Note: the PDK is modified. The flow below ran on IHP SG13G2 with a modified .lib file, in which the cells' delays, pin capacitances and power were randomly rescaled. The results are therefore not those of the original IHP SG13G2. The other PDK files (.lef, .gds, wire RC) are unchanged.

`config.mk`:
```
export PLATFORM = ihp-sg13g2
export DESIGN_NAME = bus_slave_mc
export DESIGN_NICKNAME = d
export VERILOG_FILES = /design/src/rtl/bus_slave_mc_pkg.sv /design/src/rtl/bus_slave_mc_req.sv /design/src/rtl/bus_slave_mc.sv
export SDC_FILE = /design/constraint.sdc
export NUM_CORES = 1
export LEC_CHECK = 0
export BUFFER_PORTS_ARGS = -buffer_cell sg13g2_buf_2
export CAP_MARGIN = 20
export CORE_UTILIZATION = 32
export CTS_CLUSTER_SIZE = 4
export DETAILED_ROUTE_END_ITERATION = 8
export LIB_FILES = /design/modified/sg13g2_stdcell_typ_1p20V_25C.lib
export RECOVER_POWER = 50
export SLEW_MARGIN = 20
export SYNTH_ARGS = -nofsm -noshare
export SYNTH_HDL_FRONTEND = slang
export SYNTH_HIERARCHICAL = 1
export SYNTH_SLANG_ARGS = --single-unit
```
`constraint.sdc`:
```
create_clock -name clk_i -period 1.72 [get_ports clk_i]
set_input_delay 0.086 -clock clk_i [delete_from_list [all_inputs] [get_ports clk_i]]
set_output_delay 0.086 -clock clk_i [all_outputs]
set_load 0.01 [all_outputs]
```
`src/rtl/bus_slave_mc_pkg.sv`:
```
// Shared types and helpers for the multi-channel bus slave.
// State encoding is fixed so that bus analysers can decode the FSM directly.
package bus_slave_mc_pkg;

  localparam int MAX_CH = 16;

  typedef enum logic [2:0] {
    ST_IDLE        = 3'd0,
    ST_WRITE_ACK   = 3'd1,
    ST_WRITE_BURST = 3'd2,
    ST_READ_ACK    = 3'd3,
    ST_READ_BURST  = 3'd4,
    ST_WAIT        = 3'd5
  } state_e;

  // Channel-count / select-width sanity; a bad build treats every channel as invalid.
  function automatic bit cfg_ok(input int sel_w, input int num_ch);
    return (num_ch >= 1) && (num_ch <= MAX_CH) && (sel_w >= 1) && (sel_w < 31) &&
           ((1 << sel_w) >= num_ch);
  endfunction

  function automatic logic [MAX_CH-1:0] onehot(input logic [31:0] ch, input int num_ch);
    onehot = '0;
    if (ch < 32'(num_ch)) onehot = MAX_CH'(1) << ch;
  endfunction

endpackage

```
`src/rtl/bus_slave_mc_req.sv`:
```
// Per-channel request flags: write space and read data available.
// Latency 1 cycle from FIFO flags; no backpressure, flags simply follow the FIFOs.
module bus_slave_mc_req
  import bus_slave_mc_pkg::*;
#(
  parameter int NUM_CH = 4
) (
  input  logic              clk_i,
  input  logic              reset_i,
  input  logic [NUM_CH-1:0] w_fifo_prog_full_i,
  input  logic [NUM_CH-1:0] r_fifo_empty_i,
  output logic [NUM_CH-1:0] req_w_o,
  output logic [NUM_CH-1:0] req_r_o
);

  for (genvar i = 0; i < NUM_CH; i++) begin : g_ch
    always_ff @(posedge clk_i) begin
      if (reset_i) begin
        req_w_o[i] <= 1'b0;
        req_r_o[i] <= 1'b0;
      end else begin
        req_w_o[i] <= ~w_fifo_prog_full_i[i];
        req_r_o[i] <= ~r_fifo_empty_i[i];
      end
    end
  end

endmodule

```
`src/rtl/bus_slave_mc.sv`:
```
// Bridges the local master bus to NUM_CH read/write FIFO pairs; channel picked in the address phase.
// Write data and read-valid lag the strobe by 1 cycle; full/empty or burst limit parks the FSM in WAIT.
module bus_slave_mc
  import bus_slave_mc_pkg::*;
#(
  parameter int DATA_W    = 32,
  parameter int NUM_CH    = 4,
  parameter int CH_SEL_W  = 4,
  parameter int MAX_BURST = 256,
  parameter int CNT_W     = 16
) (
  input  logic                     clk_i,
  input  logic                     reset_i,
  input  logic                     stb_i,
  input  logic                     we_i,
  input  logic                     m_rdy_i,
  input  logic [DATA_W-1:0]        dat_i,
  output logic                     ack_o,
  output logic                     abort_o,
  output logic                     s_rdy_o,
  output logic [DATA_W-1:0]        dat_o,
  output logic                     dat_o_enable_o,
  output logic [NUM_CH-1:0]        req_w_o,
  output logic [NUM_CH-1:0]        req_r_o,
  output logic [CNT_W-1:0]         xfer_cnt_o,
  output logic [NUM_CH-1:0]        r_fifo_rd_o,
  input  logic [NUM_CH*DATA_W-1:0] r_fifo_dat_i,
  input  logic [NUM_CH-1:0]        r_fifo_empty_i,
  output logic [DATA_W-1:0]        w_fifo_dat_o,
  output logic [NUM_CH-1:0]        w_fifo_dat_valid_o,
  input  logic [NUM_CH-1:0]        w_fifo_prog_full_i
);

  localparam bit          CFG_OK = cfg_ok(CH_SEL_W, NUM_CH);
  localparam logic [31:0] MAX_B  = 32'(MAX_BURST);

  state_e              state, state_nxt;
  logic [CH_SEL_W-1:0] ch_sel;
  logic [NUM_CH-1:0]   sel_oh;
  logic                ch_bad, ch_full, ch_empty, lim_at, lim_hit;
  logic                wr_stb, rd_stb;

  assign ch_bad   = !CFG_OK || (32'(ch_sel) >= 32'(NUM_CH));
  assign sel_oh   = ch_bad ? '0 : NUM_CH'(onehot(32'(ch_sel), NUM_CH));
  // An invalid channel selects nothing, so it reads as never-full / always-empty.
  assign ch_full  = |(w_fifo_prog_full_i & sel_oh);
  assign ch_empty = ~|(~r_fifo_empty_i & sel_oh);
  assign lim_at   = (MAX_B != 0) && (32'(xfer_cnt_o) >= MAX_B);
  assign lim_hit  = (MAX_B != 0) && (32'(xfer_cnt_o) + 32'd1 >= MAX_B);

  always_comb begin
    state_nxt = state;
    ack_o     = 1'b0;
    abort_o   = 1'b0;
    wr_stb    = 1'b0;
    rd_stb    = 1'b0;
    if (!reset_i) begin
      case (state)
        ST_IDLE: if (stb_i) state_nxt = we_i ? ST_WRITE_ACK : ST_READ_ACK;
        ST_WRITE_ACK: begin
          if (ch_bad || ch_full) begin
            abort_o   = 1'b1;
            state_nxt = ST_WAIT;
          end else begin
            ack_o     = 1'b1;
            wr_stb    = m_rdy_i && stb_i;
            state_nxt = (wr_stb && lim_hit) ? ST_WAIT : ST_WRITE_BURST;
          end
        end
        ST_WRITE_BURST: begin
          ack_o = 1'b1;
          if (!stb_i) state_nxt = ST_IDLE;
          else begin
            wr_stb = m_rdy_i && !lim_at;
            if (ch_full || lim_at || (m_rdy_i && lim_hit)) state_nxt = ST_WAIT;
          end
        end
        ST_READ_ACK: begin
          if (ch_bad || ch_empty) begin
            abort_o   = 1'b1;
            state_nxt = ST_WAIT;
          end else begin
            ack_o     = 1'b1;
            rd_stb    = 1'b1;
            state_nxt = lim_hit ? ST_WAIT : ST_READ_BURST;
          end
        end
        ST_READ_BURST: begin
          if (!stb_i) state_nxt = ST_IDLE;
          else if (ch_empty || lim_at) state_nxt = ST_WAIT;
          else begin
            ack_o  = 1'b1;
            rd_stb = 1'b1;
            if (lim_hit) state_nxt = ST_WAIT;
          end
        end
        ST_WAIT: if (!stb_i) state_nxt = ST_IDLE;
        default: state_nxt = ST_IDLE;
      endcase
    end
  end

  assign r_fifo_rd_o    = sel_oh & {NUM_CH{rd_stb}};
  assign dat_o_enable_o = s_rdy_o;

  always_comb begin
    dat_o = '0;
    for (int i = 0; i < NUM_CH; i++)
      if (sel_oh[i]) dat_o = dat_o | r_fifo_dat_i[i*DATA_W +: DATA_W];
  end

  always_ff @(posedge clk_i) begin
    if (reset_i) begin
      state              <= ST_IDLE;
      ch_sel             <= '0;
      xfer_cnt_o         <= '0;
      s_rdy_o            <= 1'b0;
      w_fifo_dat_o       <= '0;
      w_fifo_dat_valid_o <= '0;
    end else begin
      state              <= state_nxt;
      w_fifo_dat_o       <= dat_i;
      w_fifo_dat_valid_o <= sel_oh & {NUM_CH{wr_stb}};
      s_rdy_o            <= rd_stb;
      if (state == ST_IDLE && stb_i) begin
        ch_sel     <= dat_i[CH_SEL_W-1:0];
        xfer_cnt_o <= '0;
      end else if ((wr_stb || rd_stb) && !(&xfer_cnt_o)) begin
        xfer_cnt_o <= xfer_cnt_o + CNT_W'(1);
      end
    end
  end

  bus_slave_mc_req #(.NUM_CH(NUM_CH)) u_req (
    .clk_i              (clk_i),
    .reset_i            (reset_i),
    .w_fifo_prog_full_i (w_fifo_prog_full_i),
    .r_fifo_empty_i     (r_fifo_empty_i),
    .req_w_o            (req_w_o),
    .req_r_o            (req_r_o)
  );

endmodule

```
`ihp-sg13g2_excerpts/config.mk`:
```
# From ihp-sg13g2/config.mk (excerpt)
# A value set with ?= is a default, which the design's own settings replace.
export DONT_USE_CELLS += \
sg13g2_lgcp_1 \
sg13g2_sighold \
sg13g2_slgcp_1 \
sg13g2_dfrbp_2
export CORE_MARGIN ?= 17.5
export PLACE_DENSITY ?= 0.65
export MIN_ROUTING_LAYER    ?= Metal2
export MAX_ROUTING_LAYER    ?= Metal5
```
`ihp-sg13g2_excerpts/tech.lef`:
```
# From ihp-sg13g2/lef/sg13g2_tech.lef (excerpt)
LAYER Metal2
  TYPE ROUTING ;
  DIRECTION VERTICAL ;
  PITCH 0.48 ;
  WIDTH 0.20 ;
END Metal2
LAYER Metal3
  TYPE ROUTING ;
  DIRECTION HORIZONTAL ;
  PITCH 0.42 ;
  WIDTH 0.20 ;
END Metal3
LAYER Metal4
  TYPE ROUTING ;
  DIRECTION VERTICAL ;
  PITCH 0.48 ;
  WIDTH 0.20 ;
END Metal4
LAYER Metal5
  TYPE ROUTING ;
  DIRECTION HORIZONTAL ;
  PITCH 0.42 ;
  WIDTH 0.20 ;
END Metal5
# From ihp-sg13g2/lef/sg13g2_stdcell.lef (excerpt)
SITE CoreSite
  CLASS CORE ;
  SIZE 0.48 BY 3.78 ;
END CoreSite
```
`ihp-sg13g2_excerpts/setRC.tcl`:
```
# From ihp-sg13g2/setRC.tcl (excerpt)
# kohm/um and pF/um, for estimates until the routed wires are extracted.
set_layer_rc -layer Metal2 -resistance 2.53519E-03 -capacitance 1.69121E-04
set_layer_rc -layer Metal3 -resistance 1.54329E-03 -capacitance 1.82832E-04
set_layer_rc -layer Metal4 -resistance 6.31424E-04 -capacitance 1.66454E-04
set_layer_rc -layer Metal5 -resistance 6.84051E-04 -capacitance 8.57431E-05
set_wire_rc -signal -resistance 2.07259E-03 -capacitance 1.73072E-04
set_wire_rc -clock -resistance 2.48603E-03 -capacitance 1.44812E-04
```
`ihp-sg13g2_excerpts/modified/cells.lib`:
```
/* Modified .lib (not the original IHP SG13G2 values) */
/* Excerpt of the modified library that the flow read. Cells: for some kinds of gate, the type with
   the most total area after synthesis of run 1. It also covers part of the worst setup path after
   layout of run 1. Some of that path's arcs have their delay table, with only the index points near
   the path's slews and loads. Where several tables fit an arc's edges, the slowest sets its delay;
   tables that set no delay on this path are left out. The other tables are samples, cut to their
   first index points. Other cells, attributes and tables are omitted. */
/* /design/modified/sg13g2_stdcell_typ_1p20V_25C.lib (modified) */
library (sg13g2_stdcell_typ_1p20V_25C) {
  delay_model : table_lookup;
  capacitive_load_unit (1,pf);
  leakage_power_unit : "1pW";
  time_unit : "1ns";
  voltage_unit : "1V";
  nom_voltage : 1.2;
  power_lut_template (POWER_7x7ds1) {
    variable_1 : input_transition_time;
    variable_2 : total_output_net_capacitance;
  }
  lu_table_template (TIMING_DELAY_7x7ds1) {
    variable_1 : input_net_transition;
    variable_2 : total_output_net_capacitance;
  }
  power_lut_template (passive_POWER_7x1ds1) {
    variable_1 : input_transition_time;
  }
  cell (sg13g2_a21oi_1) {
    area : 9.072;
    cell_leakage_power : 88.1473;
    pin (Y) {
      direction : "output";
      function : "!((A1*A2)+B1)";
      timing () {
        related_pin : "A1";
        timing_sense : negative_unate;
        timing_type : combinational;
        cell_rise (TIMING_DELAY_7x7ds1) {
          index_1 ("0.0186, 0.0966, 0.174");
          index_2 ("0.001, 0.0234");
          values ( \
            "0.0258006, 0.0982867", \
            "0.0399563, 0.116139", \
            "0.0477051, 0.131149" \
          );
        }
      }
    }
    pin (A1) {
      direction : "input";
      capacitance : 0.0036167;
      rise_capacitance : 0.0035831;
      fall_capacitance : 0.0036503;
    }
    pin (A2) {
      direction : "input";
      capacitance : 0.00365939;
      rise_capacitance : 0.00371498;
      fall_capacitance : 0.00360379;
    }
    pin (B1) {
      direction : "input";
      capacitance : 0.00345395;
      rise_capacitance : 0.00353856;
      fall_capacitance : 0.00336935;
    }
  }
  cell (sg13g2_and2_1) {
    area : 9.072;
    cell_leakage_power : 169.26;
    pin (X) {
      direction : "output";
      function : "(A*B)";
      timing () {
        related_pin : "A";
        timing_sense : positive_unate;
        timing_type : combinational;
        cell_rise (TIMING_DELAY_7x7ds1) {
          index_1 ("0.0186, 0.0966");
          index_2 ("0.001, 0.0234");
          values ( \
            "0.0450823, 0.0918558", \
            "0.0669713, 0.114407" \
          );
        }
      }
    }
    pin (A) {
      direction : "input";
      capacitance : 0.0022883;
      rise_capacitance : 0.00228993;
      fall_capacitance : 0.00228667;
    }
    pin (B) {
      direction : "input";
      capacitance : 0.00228251;
      rise_capacitance : 0.00233055;
      fall_capacitance : 0.00223447;
    }
  }
  cell (sg13g2_buf_1) {
    area : 7.2576;
    cell_leakage_power : 131.277;
    pin (X) {
      direction : "output";
      function : "A";
    }
    pin (A) {
      direction : "input";
      capacitance : 0.00192388;
      rise_capacitance : 0.00194882;
      fall_capacitance : 0.00189894;
    }
  }
  cell (sg13g2_buf_2) {
    area : 9.072;
    pin (X) {
      direction : "output";
      function : "A";
      timing () {
        related_pin : "A";
        timing_sense : positive_unate;
        timing_type : combinational;
        cell_rise (TIMING_DELAY_7x7ds1) {
          index_1 ("0.0186, 0.0966, 0.174");
          index_2 ("0.001, 0.0468");
          values ( \
            "0.0538256, 0.121154", \
            "0.0897681, 0.158134", \
            "0.113024, 0.182812" \
          );
        }
        cell_fall (TIMING_DELAY_7x7ds1) {
          index_1 ("0.0186, 0.0966");
          index_2 ("0.001, 0.0468");
          values ( \
            "0.0586058, 0.117665", \
            "0.0934356, 0.153743" \
          );
        }
      }
    }
    pin (A) {
      direction : "input";
      capacitance : 0.00222637;
      rise_capacitance : 0.00226355;
      fall_capacitance : 0.00218919;
    }
  }
  cell (sg13g2_dfrbpq_1) {
    area : 48.9888;
    cell_leakage_power : 459.464;
    pin (Q) {
      direction : "output";
      function : "IQ";
      timing () {
        related_pin : "CLK";
        timing_sense : non_unate;
        timing_type : rising_edge;
        cell_rise (TIMING_DELAY_7x7ds1) {
          index_1 ("0.0186, 0.0966");
          index_2 ("0.0234, 0.039, 0.0648");
          values ( \
            "0.192754, 0.230439, 0.292966", \
            "0.225941, 0.263727, 0.325942" \
          );
        }
      }
    }
    pin (CLK) {
      direction : "input";
      capacitance : 0.00274198;
      rise_capacitance : 0.00293966;
      fall_capacitance : 0.00251136;
      internal_power () {
        rise_power (passive_POWER_7x1ds1) {
          index_1 ("0.0186, 0.0966");
          values ( \
            "0.00983165, 0.00948784" \
          );
        }
      }
    }
    pin (D) {
      direction : "input";
      capacitance : 0.00140542;
      rise_capacitance : 0.00139543;
      fall_capacitance : 0.00141542;
    }
    pin (RESET_B) {
      direction : "input";
      capacitance : 0.00503579;
      rise_capacitance : 0.00504562;
      fall_capacitance : 0.0050276;
    }
    ff (IQ,IQN) {
      clear : "RESET_B'";
      clocked_on : "CLK";
      next_state : "D";
    }
  }
  cell (sg13g2_inv_1) {
    area : 5.4432;
    cell_leakage_power : 81.9042;
    pin (Y) {
      direction : "output";
      function : "!(A)";
      timing () {
        related_pin : "A";
        timing_sense : negative_unate;
        timing_type : combinational;
        cell_rise (TIMING_DELAY_7x7ds1) {
          index_1 ("0.0186, 0.0966");
          index_2 ("0.001, 0.0234");
          values ( \
            "0.0195365, 0.0806521", \
            "0.0378417, 0.12101" \
          );
        }
      }
    }
    pin (A) {
      direction : "input";
      capacitance : 0.00295347;
      rise_capacitance : 0.00300678;
      fall_capacitance : 0.00290018;
    }
  }
  cell (sg13g2_mux2_1) {
    area : 18.144;
    cell_leakage_power : 322.704;
    pin (X) {
      direction : "output";
      function : "(!S*A0)+(S*A1)";
      timing () {
        related_pin : "S";
        timing_sense : negative_unate;
        timing_type : combinational;
        when : "(A0 * !A1)";
        cell_fall (TIMING_DELAY_7x7ds1) {
          index_1 ("0.0966, 0.174");
          index_2 ("0.001, 0.0234");
          values ( \
            "0.0894358, 0.123758", \
            "0.100498, 0.13476" \
          );
        }
      }
      internal_power () {
        related_pin : "S";
        rise_power (POWER_7x7ds1) {
          index_1 ("0.0186, 0.0966");
          index_2 ("0.001, 0.0234");
          values ( \
            "0.0084414, 0.00879535", \
            "0.00835645, 0.00869246" \
          );
        }
      }
    }
    pin (A0) {
      direction : "input";
      capacitance : 0.00255811;
      rise_capacitance : 0.00259717;
      fall_capacitance : 0.00251903;
    }
    pin (A1) {
      direction : "input";
      capacitance : 0.00265384;
      rise_capacitance : 0.00269275;
      fall_capacitance : 0.00261493;
    }
    pin (S) {
      direction : "input";
      capacitance : 0.00464629;
      rise_capacitance : 0.00468886;
      fall_capacitance : 0.00460371;
    }
  }
  cell (sg13g2_nand2_1) {
    area : 7.2576;
    cell_leakage_power : 67.4338;
    pin (Y) {
      direction : "output";
      function : "!(A*B)";
      timing () {
        related_pin : "B";
        timing_sense : negative_unate;
        timing_type : combinational;
        cell_rise (TIMING_DELAY_7x7ds1) {
          index_1 ("0.0186, 0.0966");
          index_2 ("0.001, 0.0234, 0.039");
          values ( \
            "0.0246256, 0.0839204, 0.124188", \
            "0.04858, 0.12413, 0.165552" \
          );
        }
      }
    }
    pin (A) {
      direction : "input";
      capacitance : 0.00294365;
      rise_capacitance : 0.00298619;
      fall_capacitance : 0.0029011;
    }
    pin (B) {
      direction : "input";
      capacitance : 0.00303768;
      rise_capacitance : 0.00315795;
      fall_capacitance : 0.0029174;
    }
  }
  cell (sg13g2_nor2b_1) {
    area : 9.072;
    cell_leakage_power : 148.494;
    pin (Y) {
      direction : "output";
      function : "!(A+!B_N)";
      timing () {
        related_pin : "A";
        timing_sense : negative_unate;
        timing_type : combinational;
        cell_rise (TIMING_DELAY_7x7ds1) {
          index_1 ("0.0186, 0.0966");
          index_2 ("0.001, 0.0234, 0.039");
          values ( \
            "0.032143, 0.15296, 0.235013", \
            "0.0530112, 0.185058, 0.267215" \
          );
        }
      }
      internal_power () {
        related_pin : "B_N";
        rise_power (POWER_7x7ds1) {
          index_1 ("0.0186, 0.0966, 0.174");
          index_2 ("0.001, 0.0234");
          values ( \
            "0.00401657, 0.00417054", \
            "0.00392486, 0.00412194", \
            "0.00389416, 0.00407518" \
          );
        }
      }
    }
    pin (A) {
      direction : "input";
      capacitance : 0.00359588;
      rise_capacitance : 0.00368678;
      fall_capacitance : 0.00350498;
    }
    pin (B_N) {
      direction : "input";
      capacitance : 0.00278709;
      rise_capacitance : 0.00282424;
      fall_capacitance : 0.00274996;
    }
  }
  cell (sg13g2_o21ai_1) {
    area : 9.072;
    cell_leakage_power : 79.7832;
    pin (Y) {
      direction : "output";
      function : "!((A1+A2)*B1)";
      timing () {
        related_pin : "B1";
        timing_sense : negative_unate;
        timing_type : combinational;
        when : "(!A1 * A2)";
        cell_fall (TIMING_DELAY_7x7ds1) {
          index_1 ("0.0186, 0.0966, 0.174");
          index_2 ("0.001, 0.0234");
          values ( \
            "0.0299218, 0.122913", \
            "0.0502923, 0.161607", \
            "0.0611094, 0.194685" \
          );
        }
      }
    }
    pin (A1) {
      direction : "input";
      capacitance : 0.00380985;
      rise_capacitance : 0.00391452;
      fall_capacitance : 0.00370518;
    }
    pin (A2) {
      direction : "input";
      capacitance : 0.00377488;
      rise_capacitance : 0.00398612;
      fall_capacitance : 0.00356364;
    }
    pin (B1) {
      direction : "input";
      capacitance : 0.00362688;
      rise_capacitance : 0.00372857;
      fall_capacitance : 0.00352519;
    }
  }
  cell (sg13g2_or3_1) {
    area : 12.7008;
    cell_leakage_power : 82.9076;
    pin (X) {
      direction : "output";
      function : "(A+B+C)";
      timing () {
        related_pin : "A";
        timing_sense : positive_unate;
        timing_type : combinational;
        cell_rise (TIMING_DELAY_7x7ds1) {
          index_1 ("0.0186, 0.0966, 0.174");
          index_2 ("0.001, 0.0234, 0.039");
          values ( \
            "0.0367971, 0.0753523, 0.100267", \
            "0.0601019, 0.0988819, 0.123774", \
            "0.0759462, 0.115349, 0.140219" \
          );
        }
      }
    }
    pin (A) {
      direction : "input";
      capacitance : 0.00233481;
      rise_capacitance : 0.00234433;
      fall_capacitance : 0.00232529;
    }
    pin (B) {
      direction : "input";
      capacitance : 0.00227487;
      rise_capacitance : 0.00230794;
      fall_capacitance : 0.00224179;
    }
    pin (C) {
      direction : "input";
      capacitance : 0.00216277;
      rise_capacitance : 0.00224945;
      fall_capacitance : 0.0020761;
    }
  }
  cell (sg13g2_tiehi) {
    area : 7.2576;
    cell_leakage_power : 47.0335;
    pin (L_HI) {
      direction : "output";
      function : "1";
    }
  }
}
```
Results with the modified .lib:
### Word-level counts from Yosys, hierarchy flattened

Index checks and enable logic that the tools add are counted.

| operators by class | value |
|---|---|
| add/sub/neg operators | 2 |
| magnitude comparators | 4 |
| eq/ne operators | 9 |
| shifts and indexed selects | 1 |
| multiplexer cells | 35 |
| bitwise logic cells | 16 |
| reductions and logical operators | 21 |

Operator list:

| kind | number |
|---|---|
| 32-bit 2-to-1 mux | 4 |
| 32-bit bitwise OR | 3 |
| 3-bit 2-to-1 mux | 9 |
| 3-bit case mux with 6 select lines | 1 |
| 16-bit by 1-bit adder with 17-bit output, second input constant | 1 |
| 17-bit by 9-bit greater-or-equal comparator with 1-bit output, second input constant | 1 |
| 16-bit by 1-bit adder with 16-bit output, second input constant | 1 |
| 4-bit AND | 4 |
| 16-bit by 9-bit greater-or-equal comparator with 1-bit output, second input constant | 1 |
| 16-bit AND reduction | 1 |
| 1-bit 2-to-1 mux | 14 |
| 4-bit 2-to-1 mux | 2 |
| 1-bit NOT | 8 |
| 4-bit OR reduction | 2 |
| 3-bit by 2-bit equality test with 1-bit output, second input constant | 2 |
| 3-bit equality test, second input constant | 2 |
| 1-bit logical AND | 6 |
| 1-bit logical OR | 6 |
| 1-bit case mux with 2 select lines | 3 |
| 4-bit by 3-bit greater-or-equal comparator with 1-bit output, second input constant | 1 |
| 4-bit by 3-bit less-than comparator with 1-bit output, second input constant | 1 |
| 2-bit inequality test, second input constant | 2 |
| 4-bit inequality test, second input constant | 1 |
| 4-bit NOT | 1 |
| other kinds (9) | 11 |

| word-level totals | value |
|---|---|
| bits in registers | 68 |
| input port bits | 173 |
| output and inout port bits | 100 |
| logic and storage cells | 102 |

### Longest topological paths before layout

Gate-level depths: netlist of run 1.

| depth | value |
|---|---|
| depth in word-level cells | 13 |
| gate-level depth with buffers | 10 |
| mapped depth without buffers | 6 |

### Modules after synthesis

The synthesis of run 1 kept the hierarchy.

By module, submodules not included:

| module | times used | cells each | area an instance (um^2) | seq. area each (um^2) |
|---|---|---|---|---|
| bus_slave_mc | 1 | 459 | 6984.6 | 2939.3 |
| bus_slave_mc_req | 1 | 18 | 531.6 | 391.9 |

### Worst setup path before layout of run 1

Ideal clock, no wire load.

| path | value |
|---|---|
| kind | register -> register |
| start point | register xfer_cnt_o[8] |
| end point | register xfer_cnt_o[11] |
| setup time | 0.103 ns |
| arrival time | 1.033 ns |
| data required time | 1.617 ns |
| setup slack | 0.584 ns |
| stages on the path, launching flop included | 10 |
| path buffers | 3 |
| period minus slack after synthesis | 1.136 ns |
| cell sequence | dfrbpq_1 -> buf_16 -> nor4_2 -> nand4_1 -> a221oi_1 -> buf_8 -> nand3b_1 -> buf_8 -> nand4_1 -> a21oi_1 |

| between the ends | value |
|---|---|
| cells in the longest elaborated chain, start to end | 8 |
| elaborated cells on any way between the ends | 16 |
| classes of those cells | 1 x add/sub; 1 x order compare; 7 x mux; 7 x reduce/logical |

RTL lines:

| item | RTL line | RTL |
|---|---|---|
| from (decl) | bus_slave_mc.sv:25 | `output logic [CNT_W-1:0] xfer_cnt_o,` |
| from (signal assigned) | bus_slave_mc.sv:129 | `xfer_cnt_o <= xfer_cnt_o + CNT_W'(1);` |
| 16-bit by 9-bit greater-or-equal comparator with 1-bit output | bus_slave_mc.sv:48 | `assign lim_at = (MAX_B != 0) && (32'(xfer_cnt_o) >= MAX_B);` |
| 1-bit logical OR / 1-bit logical NOT (equally long branches) | bus_slave_mc.sv:90, bus_slave_mc.sv:74 |  |
| 1-bit 2-to-1 mux / 1-bit logical AND (equally long branches) | bus_slave_mc.sv:90, bus_slave_mc.sv:74 |  |
| 1-bit 2-to-1 mux (on tied branches) | bus_slave_mc.sv:89, bus_slave_mc.sv:72 |  |
| 1-bit case mux with 2 select lines | bus_slave_mc.sv:58 | `case (state)` |
| 1-bit 2-to-1 mux | bus_slave_mc.sv:57 | `if (!reset_i) begin` |
| 1-bit logical OR | bus_slave_mc.sv:128 | `end else if ((wr_stb \|\| rd_stb) && !(&xfer_cnt_o)) begin` |
| 1-bit logical AND | bus_slave_mc.sv:128 |  |

Several ways; a longest one is shown, not always the timed one.
A chain may end at the register's enable or synchronous reset.

### Worst setup path in the final report of run 1

| path | value |
|---|---|
| start point | register ch_sel[1] |
| end point | output port dat_o[14] |

| between the ends | value |
|---|---|
| cells in the longest elaborated chain, start to end | 10 |
| elaborated cells on any way between the ends | 12 |
| classes of those cells | 2 x order compare; 1 x shift; 6 x mux; 3 x bitwise |

RTL lines:

| item | RTL line | RTL |
|---|---|---|
| from (decl) | bus_slave_mc.sv:38 | `logic [CH_SEL_W-1:0] ch_sel;` |
| from (signal assigned) | bus_slave_mc.sv:126 | `ch_sel <= dat_i[CH_SEL_W-1:0];` |
| 4-bit by 3-bit less-than comparator with 1-bit output / 1-bit by 4-bit << shifter with 4-bit output (equally long branches) | bus_slave_mc_pkg.sv:24 | `if (ch < 32'(num_ch)) onehot = MAX_CH'(1) << ch;` |
| 4-bit 2-to-1 mux | bus_slave_mc_pkg.sv:24 |  |
| 4-bit 2-to-1 mux * | bus_slave_mc.sv:44 | `assign sel_oh = ch_bad ? '0 : NUM_CH'(onehot(32'(ch_sel), NUM_CH));` |
| 32-bit 2-to-1 mux | bus_slave_mc.sv:109 | `if (sel_oh[i]) dat_o = dat_o \| r_fifo_dat_i[i*DATA_W +: DATA_W];` |
| 32-bit bitwise OR | bus_slave_mc.sv:109 |  |
| 32-bit 2-to-1 mux | bus_slave_mc.sv:109 |  |
| 32-bit bitwise OR | bus_slave_mc.sv:109 |  |
| 32-bit 2-to-1 mux | bus_slave_mc.sv:109 |  |
| 32-bit bitwise OR | bus_slave_mc.sv:109 |  |
| 32-bit 2-to-1 mux * | bus_slave_mc.sv:109 |  |
| to (decl) | bus_slave_mc.sv:21 | `output logic [DATA_W-1:0] dat_o,` |

Every way passes the cells marked *; elsewhere a longest branch is shown, timed or not.

### The excerpt's cells in the synthesized netlist of run 1

Cells by type:

| cell type | number | total area (um^2) |
|---|---|---|
| dfrbpq_1 | 68 | 3331.2 |
| nor2b_1 | 57 | 517.1 |
| mux2_1 | 27 | 489.9 |
| o21ai_1 | 45 | 408.2 |
| a21oi_1 | 44 | 399.2 |
| nand2_1 | 48 | 348.4 |
| buf_1 | 26 | 188.7 |
| and2_1 | 20 | 181.4 |
| or3_1 | 12 | 152.4 |
| buf_2 | 9 | 81.6 |
| inv_1 | 10 | 54.4 |
| tiehi | 2 | 14.5 |
| types not in the excerpt (18) | 109 | 1349.1 |
| all cells | 477 | 7516.2 |

### Cell delays on the worst setup path of the routed design of run 1

With extracted wires. A load is pins plus wire; the timer also models wire resistance, so a delay can differ from the table's value at that load.

| start of the path | value |
|---|---|
| kind | register -> output |
| clock arrival at the launching flip-flop | 0.2504 ns |

Arcs:

| cell type | arc | edges | wire delay to the input (ns) | input slew (ns) | output load (pF) | arc delay (ns) |
|---|---|---|---|---|---|---|
| dfrbpq_1 | CLK -> Q | rise -> rise | 0.0000 | 0.0253 | 0.0247 | 0.1985 |
| buf_2 | A -> X | rise -> rise | 0.0001 | 0.0923 | 0.0274 | 0.1270 |
| buf_2 | A -> X | rise -> rise | 0.0004 | 0.0640 | 0.0243 | 0.1092 |
| buf_1 | A -> X | rise -> rise | 0.0002 | 0.0576 | 0.0120 | 0.0946 |
| buf_1 | A -> X | rise -> rise | 0.0001 | 0.0554 | 0.0261 | 0.1332 |
| buf_2 | A -> X | rise -> rise | 0.0003 | 0.1080 | 0.0286 | 0.1344 |
| buf_1 | A -> X | rise -> rise | 0.0003 | 0.0666 | 0.0306 | 0.1500 |
| mux2_1 | S -> X | rise -> fall | 0.0003 | 0.1255 | 0.0046 | 0.0990 |
| nand2_1 | B -> Y | fall -> rise | 0.0000 | 0.0201 | 0.0056 | 0.0374 |
| o21ai_1 | B1 -> Y | rise -> fall | 0.0000 | 0.0456 | 0.0029 | 0.0455 |
| buf_2 | A -> X | fall -> fall | 0.0000 | 0.0557 | 0.0124 | 0.0899 |

| at the end point | value |
|---|---|
| arrival time | 1.4710 ns |
| data required time | 1.6340 ns |
| setup slack | 0.1630 ns |

Results with the modified .lib:
==> results.sh, run 1 <==
export IMPL_comb_power_share=0.277
export IMPL_syn_instance_count=477
export IMPL_vias=4629
export IMPL_grt_first_pass_wirelength_mm=35.2
export IMPL_tapCellCount=0
export IMPL_dr_pass1_iters=4
export IMPL_area_growth_pct=54.4
export IMPL_maxSlewViolCount=0
export IMPL_crit_fanout=7
export IMPL_holdPathEnd="state[2]"
export IMPL_synth_avg_cell_area_um2=15.8
export IMPL_yosysWarnings=4
export IMPL_synth_simple_area_share=0.263
export IMPL_htreeDepth=4
export IMPL_fin_crit_sh=0.905
export IMPL_muxShareOfSynthArea=0.0652
export IMPL_synth_comb_area_leader="simple AND/OR/NAND/NOR gates"
export IMPL_via_per_inst=5.25
export IMPL_layout_common_cells="buf_2, buf_1, dfrbpq_1, tiehi, nor2b_1"
export IMPL_grt_max_degree=17
export IMPL_clk_latency_ns=0.26
export IMPL_p_per_area_mw_per_mm2=517
export IMPL_setup_viol=0
export IMPL_max_freq_mhz=642
export IMPL_num_fill_cells=1417
export IMPL_antenna_found_initial=0
export IMPL_cp_required_ns=1.63
export IMPL_dr_wl_metal3_mm=9.86
export IMPL_synth_xor_area_share=0
export IMPL_hpwl_mm=19.2
export IMPL_drcViolationCount=0
export IMPL_crit_arrival_ns=1.47
export IMPL_wirelength_mm=24.2
export IMPL_fin_setup_tns_ns=0
export IMPL_cp_start_kind="register"
export IMPL_ys_types=30
export IMPL_yosysSeqAreaShare=0.443
export IMPL_slew_headroom=0.853
export IMPL_die_area_mm2=0.0354
export IMPL_clkTransAtPathRegs_ns=0.03
export IMPL_mostFrequentLayoutCell="buf_2"
export IMPL_irDropWorstVdd_mv=12.0
export IMPL_p_int_mw=4.57
export IMPL_drtIter0Drc=220
export IMPL_drv_fanout=1
export IMPL_pwr_share_clk=0.380
export IMPL_diodes=0
export IMPL_io_pin_count=273
export IMPL_violations="max-fanout violations"
export IMPL_die_h_um=188
export IMPL_cts_tree="done"
export IMPL_status="finished, violations left"
export IMPL_clock_skew_ns=0.0184
export IMPL_hold_violations=0
export IMPL_start_util=0.326
export IMPL_antenna_left=0
export IMPL_clock_root_buffer="buf_8"
export IMPL_die_width_um=188
export IMPL_power_mw=6.00
export IMPL_io_buffers=272
export IMPL_rsz0062_at_grt="false"
export IMPL_drt_metal2_wl_mm=13.6
export IMPL_min_path_cells=2
export IMPL_core_area_mm2=0.0231
export IMPL_crit_type="register to primary output"
export IMPL_pwr_share_seq=0.343
export IMPL_num_rows=40
export IMPL_grt_pass1_vias=4764
export IMPL_cts_made_buffers=17
export IMPL_swShare=0.237
export IMPL_worstRegToRegCells=8
export IMPL_drive_gt1_frac=0.280
export IMPL_endpoint_kind="primary output"
export IMPL_grt_usage=0.0891
export IMPL_total_switching_power_mw=1.42
export IMPL_hp_class="input pin to register"
export IMPL_final_nets=1045
export IMPL_p_leak_nw=681
export IMPL_clock_sinks=68
export IMPL_synth_compound_area_frac=0.147
export IMPL_gp_congestion=0.609
export IMPL_regToRegSetupSlack_ns=0.38
export IMPL_hp_start="reset_i"
export IMPL_clockBufferDepth=2
export IMPL_reg2reg_from="xfer_cnt_o[12]"
export IMPL_period_needed_ns=1.56
export IMPL_r2r_end="xfer_cnt_o[13]"
export IMPL_synth_seq_cells=68
export IMPL_cap_viol_max_count=0
export IMPL_syn_cell_area_mm2=0.00752
export IMPL_overflow=0
export IMPL_wl_per_cell_um=27.4
export IMPL_worst_pin_slew_ns=0.368
export IMPL_crit_start="ch_sel[1]"
export IMPL_route_metal4_wl_um=674
[flip-flops by register name (all words and copies together), names as in the netlist]
| name | flops |
|---|---|
| u_req/req_r_o | 4 |
| state | 3 |
| w_fifo_dat_o | 32 |
| dat_o_enable_o | 1 |
| ch_sel | 4 |
| u_req/req_w_o | 4 |
| xfer_cnt_o | 16 |
| w_fifo_dat_valid_o | 4 |
[worst max path at each step]
stage / depth (start not counted) / slack [ns] / end
after floorplan: 9 / 0.58 / xfer_cnt_o[11]
after global placement: 10 / 0.35 / dat_o[14]
after detailed placement: 10 / 0.31 / dat_o[14]
after CTS: 10 / 0.04 / dat_o[14]
after global routing: 10 / 0.02 / dat_o[14]
final: 10 / 0.16 / dat_o[14]
[worst max-delay path: stages (launching register included)]
cell and delay, ns:
dfrbpq_1 0.20, buf_2 0.13, buf_2 0.11, buf_1 0.09
buf_1 0.13, buf_2 0.13, buf_1 0.15, mux2_1 0.10
nand2_1 0.04, o21ai_1 0.05, buf_2 0.09
[power by group through the flow]
stage | clock network, mW | logic [mW] | registers (mW)
final | 2.28 | 1.66 | 2.06
after global routing | 2.40 | 1.81 | 2.07
after CTS | 2.33 | 1.66 | 2.06
after detailed placement | 0 | 1.58 | 2.07
after global placement | 0 | 1.58 | 2.07
after floorplan | 0 | 0.981 | 2.05
[area by class of cell]
type,instances,area (um2),share of cell area
tie,68,494,0.0425
sequential,68,3330,0.287
timing repair buffer,356,3340,0.288
inverter,10,54.4,0.00469
clock buffer,17,749,0.0646
clock inverter,12,65.3,0.00563
multi-input combinational,351,3570,0.308
[layer usage]
metal,share of wire,vias to the layer above,track usage
Metal5,0.0019,-,0
Metal4,0.028,6,0.00213
Metal3,0.41,126,0.131
Metal2,0.56,2065,0.235
Metal1,-,2432,-
[Yosys cell counts, drive strengths merged]
library cell,instances,area (um2)
a221oi,4,58.1
and2,20,181
inv,10,54.4
nand3,18,163
o21ai,45,408
nand3b,5,63.5
nor2,15,138
or3,12,152
and4,6,87.1
a22oi,22,239
nor2b,57,517
nand2,49,359
dfrbpq,68,3330
and3,5,63.5
nand2b,5,45.4
a21oi,44,399
or2,2,18.1
mux2,27,490
nor4,5,87.1
nand4,5,54.4
nor3,5,45.4
buf,46,546
tiehi,2,14.5
[metrics by stage]
stage / std cells / setup WS [ns] / area, um2 / utilization / hold slack, ns
4_1_cts: 882 / 0.0363 / 11700 / 0.507 / 0.0306
3_5_place_dp: 813 / 0.310 / 10200 / 0.444 / 0.214
3_3_place_gp: 813 / 0.349 / 10200 / 0.444 / 0.215
2_1_floorplan: 543 / 0.584 / 8000 / - / 0.130
5_1_grt: 882 / 0.0164 / 11600 / 0.503 / 0.118
6_report: 882 / 0.163 / 11600 / 0.503 / 0.108
[what timing repair did]
item,4_1_cts,5_1_grt
setup buffers,0,0
endpoints found under the setup margin,0,14
hold buffers,40,0
hold endpoints to repair,40,0
resized for setup,0,5
[logic make-up (layout without fill, tap and decap cells)]
family / after synthesis / after routing
multiplexers: 27 / 27
other: 2 / 68
buffers and inverters: 56 / 395
AND/OR/NAND/NOR: 209 / 209
AO/OA/AOI/OAI: 115 / 115
flip-flops: 68 / 68
(Power assumes the default switching activity.)
==> inputs of run 2 (changes only) <==
--- a/config.mk
+++ b/config.mk
@@ -7,7 +7,9 @@
 export LEC_CHECK = 0
 export BUFFER_PORTS_ARGS = -buffer_cell sg13g2_buf_2
 export CAP_MARGIN = 20
+export CORE_ASPECT_RATIO = 1.25
 export CORE_UTILIZATION = 32
+export CTS_CLUSTER_DIAMETER = 200
 export CTS_CLUSTER_SIZE = 4
 export DETAILED_ROUTE_END_ITERATION = 8
 export LIB_FILES = /design/modified/sg13g2_stdcell_typ_1p20V_25C.lib
@@ -15,5 +17,4 @@
 export SLEW_MARGIN = 20
 export SYNTH_ARGS = -nofsm -noshare
 export SYNTH_HDL_FRONTEND = slang
-export SYNTH_HIERARCHICAL = 1
 export SYNTH_SLANG_ARGS = --single-unit
Results with the modified .lib:
==> run 2 against run 1 <==
Effect of this change: the run still ends with max-fanout violations unresolved; hold slack improved by 0.017 ns; final cell count fell by 3.7%; maximum frequency rose by 5.0%; clock-buffer cell count did not move; die area fell by 4.3%; flip-flop and latch count did not move; total power fell by 0.68%; clock skew fell by 0.014 ns; clock power barely moved.
==> results.sh, run 2 <==
export IMPL_io_pin_count=273
export IMPL_cp_slowest_cell="buf_1"
export IMPL_violations="max-fanout violations"
export IMPL_antenna_found_initial=0
export IMPL_largest_reg_flops=32
export IMPL_cp_common_cell="buf_1"
export IMPL_hp_class="input pin to register"
export IMPL_drtIter0Drc=218
export IMPL_clock_sinks=68
export IMPL_grt_max_degree=17
export IMPL_htreeDepth=4
export IMPL_synth_top_flop_cell="dfrbpq_1"
export IMPL_clkTransAtPathRegs_ns=0.03
export IMPL_cp_required_ns=1.63
export IMPL_vias=4675
export IMPL_setup_viol=0
export IMPL_ctsResizeCount=0
export IMPL_synth_common_cells="dfrbpq_1, a22oi_1, nand2_1"
export IMPL_yosysWarnings=1
export IMPL_grt_pass1_vias=4702
export IMPL_syn_cell_area_mm2=0.00711
export IMPL_fin_area_mm2=0.0113
export IMPL_synthTopCellsByArea="dfrbpq_1, a22oi_1, nor2b_1, mux2_1, nand2_1"
export IMPL_max_freq_mhz=674
export IMPL_overflow=0
export IMPL_rsz0062_at_grt="false"
export IMPL_irDropWorstVdd_mv=16.4
export IMPL_synth_seq_cells=68
export IMPL_finalNonFillerCells=849
export IMPL_power_mw=5.95
export IMPL_dr_pass1_iters=5
export IMPL_clockBufferDepth=2
export IMPL_via_per_inst=5.51
export IMPL_die_h_um=202
export IMPL_crit_type="register to primary output"
export IMPL_area_growth_pct=58.6
export IMPL_clock_skew_ns=0.00403
export IMPL_synth_avg_cell_area_um2=16.0
export IMPL_syn_instance_count=443
export IMPL_drv_fanout=1
export IMPL_slew_headroom=0.869
export IMPL_start_util=0.329
export IMPL_regMostFlops="w_fifo_dat_o"
export IMPL_p_leak_nw=631
export IMPL_worstRegToRegCells=8
export IMPL_min_path_cells=5
export IMPL_cp_slowest_stage_delay_ns=0.19
export IMPL_p_per_area_mw_per_mm2=529
export IMPL_endpoint_kind="primary output"
export IMPL_period_needed_ns=1.48
export IMPL_clk_latency_ns=0.25
export IMPL_grt_usage=0.0941
export IMPL_fin_util=0.521
export IMPL_dp_slack_ns=0.427
export IMPL_crit_buf_inv=5
export IMPL_die_width_um=168
export IMPL_num_rows=43
export IMPL_layout_common_cells="buf_2, buf_1, dfrbpq_1, tiehi, a22oi_1"
export IMPL_cap_viol_max_count=0
export IMPL_ys_types=32
export IMPL_synth_most_common_cell="dfrbpq_1"
export IMPL_die_area_mm2=0.0339
export IMPL_fin_crit_sh=0.862
export IMPL_antenna_left=0
export IMPL_wirelength_mm=24.0
export IMPL_diodes=0
export IMPL_finalWorstSetupSlack_ns=0.237
export IMPL_drcViolationCount=0
export IMPL_synth_largest_area_cell="dfrbpq_1"
export IMPL_gp_congestion=0.526
export IMPL_maxSlewViolCount=0
export IMPL_place_area_mm2=0.00988
export IMPL_hold_slack_ns=0.125
export IMPL_placed_cells=778
export IMPL_crit_chain="buf_1, buf_1, and2_1, buf_2, buf_1, a22oi_1, nand2_1, buf_2"
export IMPL_drive_gt1_frac=0.274
export IMPL_grt_first_pass_wirelength_mm=35.2
export IMPL_hpwl_mm=19.4
export IMPL_reg_top3="w_fifo_dat_o (32), xfer_cnt_o (16)"
export IMPL_hold_violations=0
export IMPL_crit_arrival_ns=1.40
export IMPL_yosysSeqAreaShare=0.469
export IMPL_tapCellCount=0
export IMPL_cts_tree="done"
export IMPL_final_nets=1012
export IMPL_core_area_mm2=0.0216
export IMPL_mostFrequentLayoutCell="buf_2"
export IMPL_critPathTopFamily="buffers and inverters"
export IMPL_synthDominantCellAreaShare=0.469
export IMPL_clock_root_buffer="buf_8"
export IMPL_status="finished, violations left"
export IMPL_cp_start_kind="register"
export IMPL_worst_pin_slew_ns=0.327
export IMPL_num_fill_cells=1261
export IMPL_crit_fanout=8
export IMPL_multi_input_area_mm2=0.00322
export IMPL_cts_made_buffers=17
export IMPL_fin_setup_tns_ns=0
export IMPL_seq_area_mm2=0.00333
export IMPL_path_depth=8
export IMPL_io_buffers=272
export IMPL_wl_per_cell_um=28.3
==> run 2: path summary, 6_finish.rpt <==
path                       from             to  slack (ns)
setup / recovery      ch_sel[1]      dat_o[30]        0.24
hold / removal            stb_i       state[2]        0.12
setup reg to reg      ch_sel[0]       state[1]        0.36
hold reg to reg   xfer_cnt_o[8]  xfer_cnt_o[8]        0.27
==> run 2: final cells by class <==
class / instances / share of cell area
timing repair buffer: 354 / 0.296
tie: 68 / 0.0438
clock buffer: 17 / 0.0665
sequential: 68 / 0.296
multi-input combinational: 316 / 0.285
inverter: 14 / 0.00725
clock inverter: 12 / 0.00580
==> run 2: report_power, final <==
group,switching (mW),internal (mW)
registers,0.0385,2.01
logic,0.805,0.824
clock network,0.543,1.74
total,1.39,4.57
==> run 2: repair_timing <==
item	in CTS	in global routing
hold buffers	42	0
hold endpoints to repair	41	0
setup endpoints to repair	0	0
setup buffers	0	0
==> run 2: tightest hold or removal path, stage by stage <==
cell and delay, ns:
buf_2 0.09, a21oi_1 0.04, or2_1 0.04, a221oi_1 0.03, mux2_1 0.05
==> run 2: kinds of logic after synthesis <==
logic type / share of synthesized area
AOI/OAI and AO/OA: 0.154
buffers and inverters: 0.0771
DFF: 0.469
muxes: 0.0511
other: 0.00102
and+or+nand+nor: 0.248
==> run 2: routing by layer <==
metal / wire length, um / global-route usage / vias up
Metal4: 915 / 0.00192 / 2
Metal2: 13600 / 0.260 / 2149
Metal1: - / - / 2345
Metal3: 9520 / 0.131 / 179
Metal5: 2 / 0 / -
==> inputs of run 3 (changes only) <==
--- a/config.mk
+++ b/config.mk
@@ -8,11 +8,12 @@
 export BUFFER_PORTS_ARGS = -buffer_cell sg13g2_buf_2
 export CAP_MARGIN = 20
 export CORE_ASPECT_RATIO = 1.25
-export CORE_UTILIZATION = 32
+export CORE_UTILIZATION = 40
 export CTS_CLUSTER_DIAMETER = 200
 export CTS_CLUSTER_SIZE = 4
 export DETAILED_ROUTE_END_ITERATION = 8
 export LIB_FILES = /design/modified/sg13g2_stdcell_typ_1p20V_25C.lib
+export PLACE_DENSITY = 0.74
 export RECOVER_POWER = 50
 export SLEW_MARGIN = 20
 export SYNTH_ARGS = -nofsm -noshare
Results with the modified .lib:
==> run 3 against run 2 <==
Effect of this change: the run still ends with max-fanout violations unresolved; utilization rose by 12 points; clock power hardly changed; first-iteration DRC count up 18%; final cell count down 0.12%; maximum frequency down 4.0%; hold slack lost 0.014 ns; non-clock buffer count decreased by 1; total power about the same; final area is 0.16% higher; largest power group unchanged; sequential power about the same; clock skew barely moved.
==> results.sh, run 3 (synthesized netlist as in run 2, its figures left out) <==
export IMPL_drive_gt1_frac=0.290
export IMPL_tapCellCount=0
export IMPL_die_width_um=154
export IMPL_cts_tree="done"
export IMPL_drcViolationCount=0
export IMPL_cp_slowest_stage_delay_ns=0.19
export IMPL_antenna_found_initial=0
export IMPL_core_area_mm2=0.0175
export IMPL_crit_fanout=8
export IMPL_hold_slack_ns=0.111
export IMPL_finalNonFillerCells=848
export IMPL_mostFrequentLayoutCell="buf_2"
export IMPL_reg_top3="w_fifo_dat_o (32), xfer_cnt_o (16)"
export IMPL_swShare=0.234
export IMPL_cp_slowest_cell="dfrbpq_1"
export IMPL_gp_congestion=0.556
export IMPL_total_switching_power_mw=1.40
export IMPL_clock_skew_ns=0.00428
export IMPL_antenna_left=0
export IMPL_final_nets=1011
export IMPL_irDropWorstVdd_mv=13.3
export IMPL_rsz0062_at_grt="false"
export IMPL_wirelength_mm=25.2
export IMPL_pwr_share_seq=0.344
export IMPL_layout_common_cells="buf_2, buf_1, dfrbpq_1, tiehi, a22oi_1"
export IMPL_grt_first_pass_wirelength_mm=36.7
export IMPL_clockBufferDepth=2
export IMPL_pwr_share_clk=0.386
export IMPL_critPathTopFamily="buffers and inverters"
export IMPL_clk_latency_ns=0.26
export IMPL_endpoint_kind="primary output"
export IMPL_overflow=0
export IMPL_cts_made_buffers=17
export IMPL_setup_viol=0
export IMPL_fin_setup_tns_ns=0
export IMPL_cp_required_ns=1.63
export IMPL_num_fill_cells=863
export IMPL_crit_chain="buf_1, buf_1, buf_2, and2_1, buf_1, buf_1, a22oi_1, nand2_1, buf_2"
export IMPL_status="finished, violations left"
export IMPL_cts_setup_buffers=0
export IMPL_grt_max_degree=17
export IMPL_grt_usage=0.119
export IMPL_die_h_um=184
export IMPL_via_per_inst=5.66
export IMPL_period_needed_ns=1.55
export IMPL_hp_class="input pin to register"
export IMPL_htreeDepth=4
export IMPL_maxSlewViolCount=0
export IMPL_num_rows=39
export IMPL_cap_viol_max_count=0
export IMPL_fin_crit_sh=0.898
export IMPL_io_pin_count=273
export IMPL_cp_start_kind="register"
export IMPL_io_buffers=272
export IMPL_crit_arrival_ns=1.46
export IMPL_area_growth_pct=58.8
export IMPL_placed_cells=777
export IMPL_comb_power_share=0.270
export IMPL_p_int_mw=4.56
export IMPL_regMostFlops="w_fifo_dat_o"
export IMPL_clock_sinks=68
export IMPL_clkTransAtPathRegs_ns=0.03
export IMPL_max_freq_mhz=647
export IMPL_crit_type="register to primary output"
export IMPL_p_per_area_mw_per_mm2=528
export IMPL_hpwl_mm=19.6
export IMPL_power_mw=5.96
export IMPL_diodes=0
export IMPL_clock_root_buffer="buf_8"
export IMPL_start_util=0.407
export IMPL_cp_common_cell="buf_1"
export IMPL_drtIter0Drc=257
export IMPL_vias=4802
export IMPL_slew_headroom=0.867
export IMPL_wl_per_cell_um=29.7
export IMPL_violations="max-fanout violations"
export IMPL_crit_buf_inv=6
export IMPL_worst_pin_slew_ns=0.333
export IMPL_p_leak_nw=434
export IMPL_grt_pass1_vias=4685
export IMPL_largest_reg_flops=32
export IMPL_dr_pass1_iters=4
export IMPL_drv_fanout=1
export IMPL_die_area_mm2=0.0284
export IMPL_hold_violations=0
==> run 3: cell types whose count changed in the layout (fill, tap and decap cells not counted), sizes merged <==
cell,delta
buf,-1
==> run 3: worst reg2reg max path: stages, from the launching register on <==
cell and delay, ns:
dfrbpq_1 0.19, buf_1 0.13, buf_1 0.13, mux2_1 0.08, or4_1 0.06, a21oi_1 0.05
nor3_2 0.18, buf_1 0.18, buf_1 0.16, o21ai_1 0.09, a21oi_1 0.04
==> run 3: area by class of cell <==
type | count | area, um2 | share of cell area
clock buffers | 17 | 749 | 0.0664
clock inverters | 12 | 65.3 | 0.00579
inverters | 14 | 81.6 | 0.00723
multi-input cells | 316 | 3220 | 0.285
flip-flops and latches | 68 | 3330 | 0.295
tie cells | 68 | 494 | 0.0437
repair buffers | 353 | 3350 | 0.296
==> run 3: final timing paths <==
| kind | start | end | slack, ns | depth (start not counted) |
|---|---|---|---|---|
| worst min register to register | xfer_cnt_o[5] | xfer_cnt_o[5] | 0.27 | 2 |
| worst min-delay path | m_rdy_i | state[1] | 0.11 | 5 |
| worst max register to register | ch_sel[1] | xfer_cnt_o[2] | 0.32 | 10 |
| worst max-delay path | ch_sel[1] | dat_o[22] | 0.17 | 9 |
==> run 3: metrics by stage <==
step | setup slack, ns | instance area (um2) | utilization
after CTS | 0.0534 | 11400 | 0.651
after detailed placement | 0.339 | 9880 | 0.565
after global placement | 0.398 | 9880 | 0.565
after floorplan | 0.642 | 7590 | -
after global routing | 0.0502 | 11300 | 0.646
final | 0.175 | 11300 | 0.646
==> run 3: metal layers <==
layer	global-route usage	share of wire	up-vias	routed length, um
Metal5	0	0.00052	-	13
Metal4	0.00904	0.063	4	1590
Metal3	0.160	0.38	225	9680
Metal2	0.328	0.55	2229	13900
Metal1	-	-	2344	-
==> run 3: power by group through the flow <==
stage | Sequential, mW | Clock [mW] | Combinational (mW)
2_1_floorplan | 2.06 | 0 | 0.948
3_3_place_gp | 2.06 | 0 | 1.48
3_5_place_dp | 2.06 | 0 | 1.51
4_1_cts | 2.05 | 2.32 | 1.59
5_1_grt | 2.06 | 2.39 | 1.73
6_report | 2.05 | 2.30 | 1.61
==> run 3: timing repair <==
action | in CTS | in global routing
hold buffers | 42 | 0
hold endpoints to repair | 41 | 0
setup endpoints to repair | 0 | 12
gates resized for setup | 0 | 2
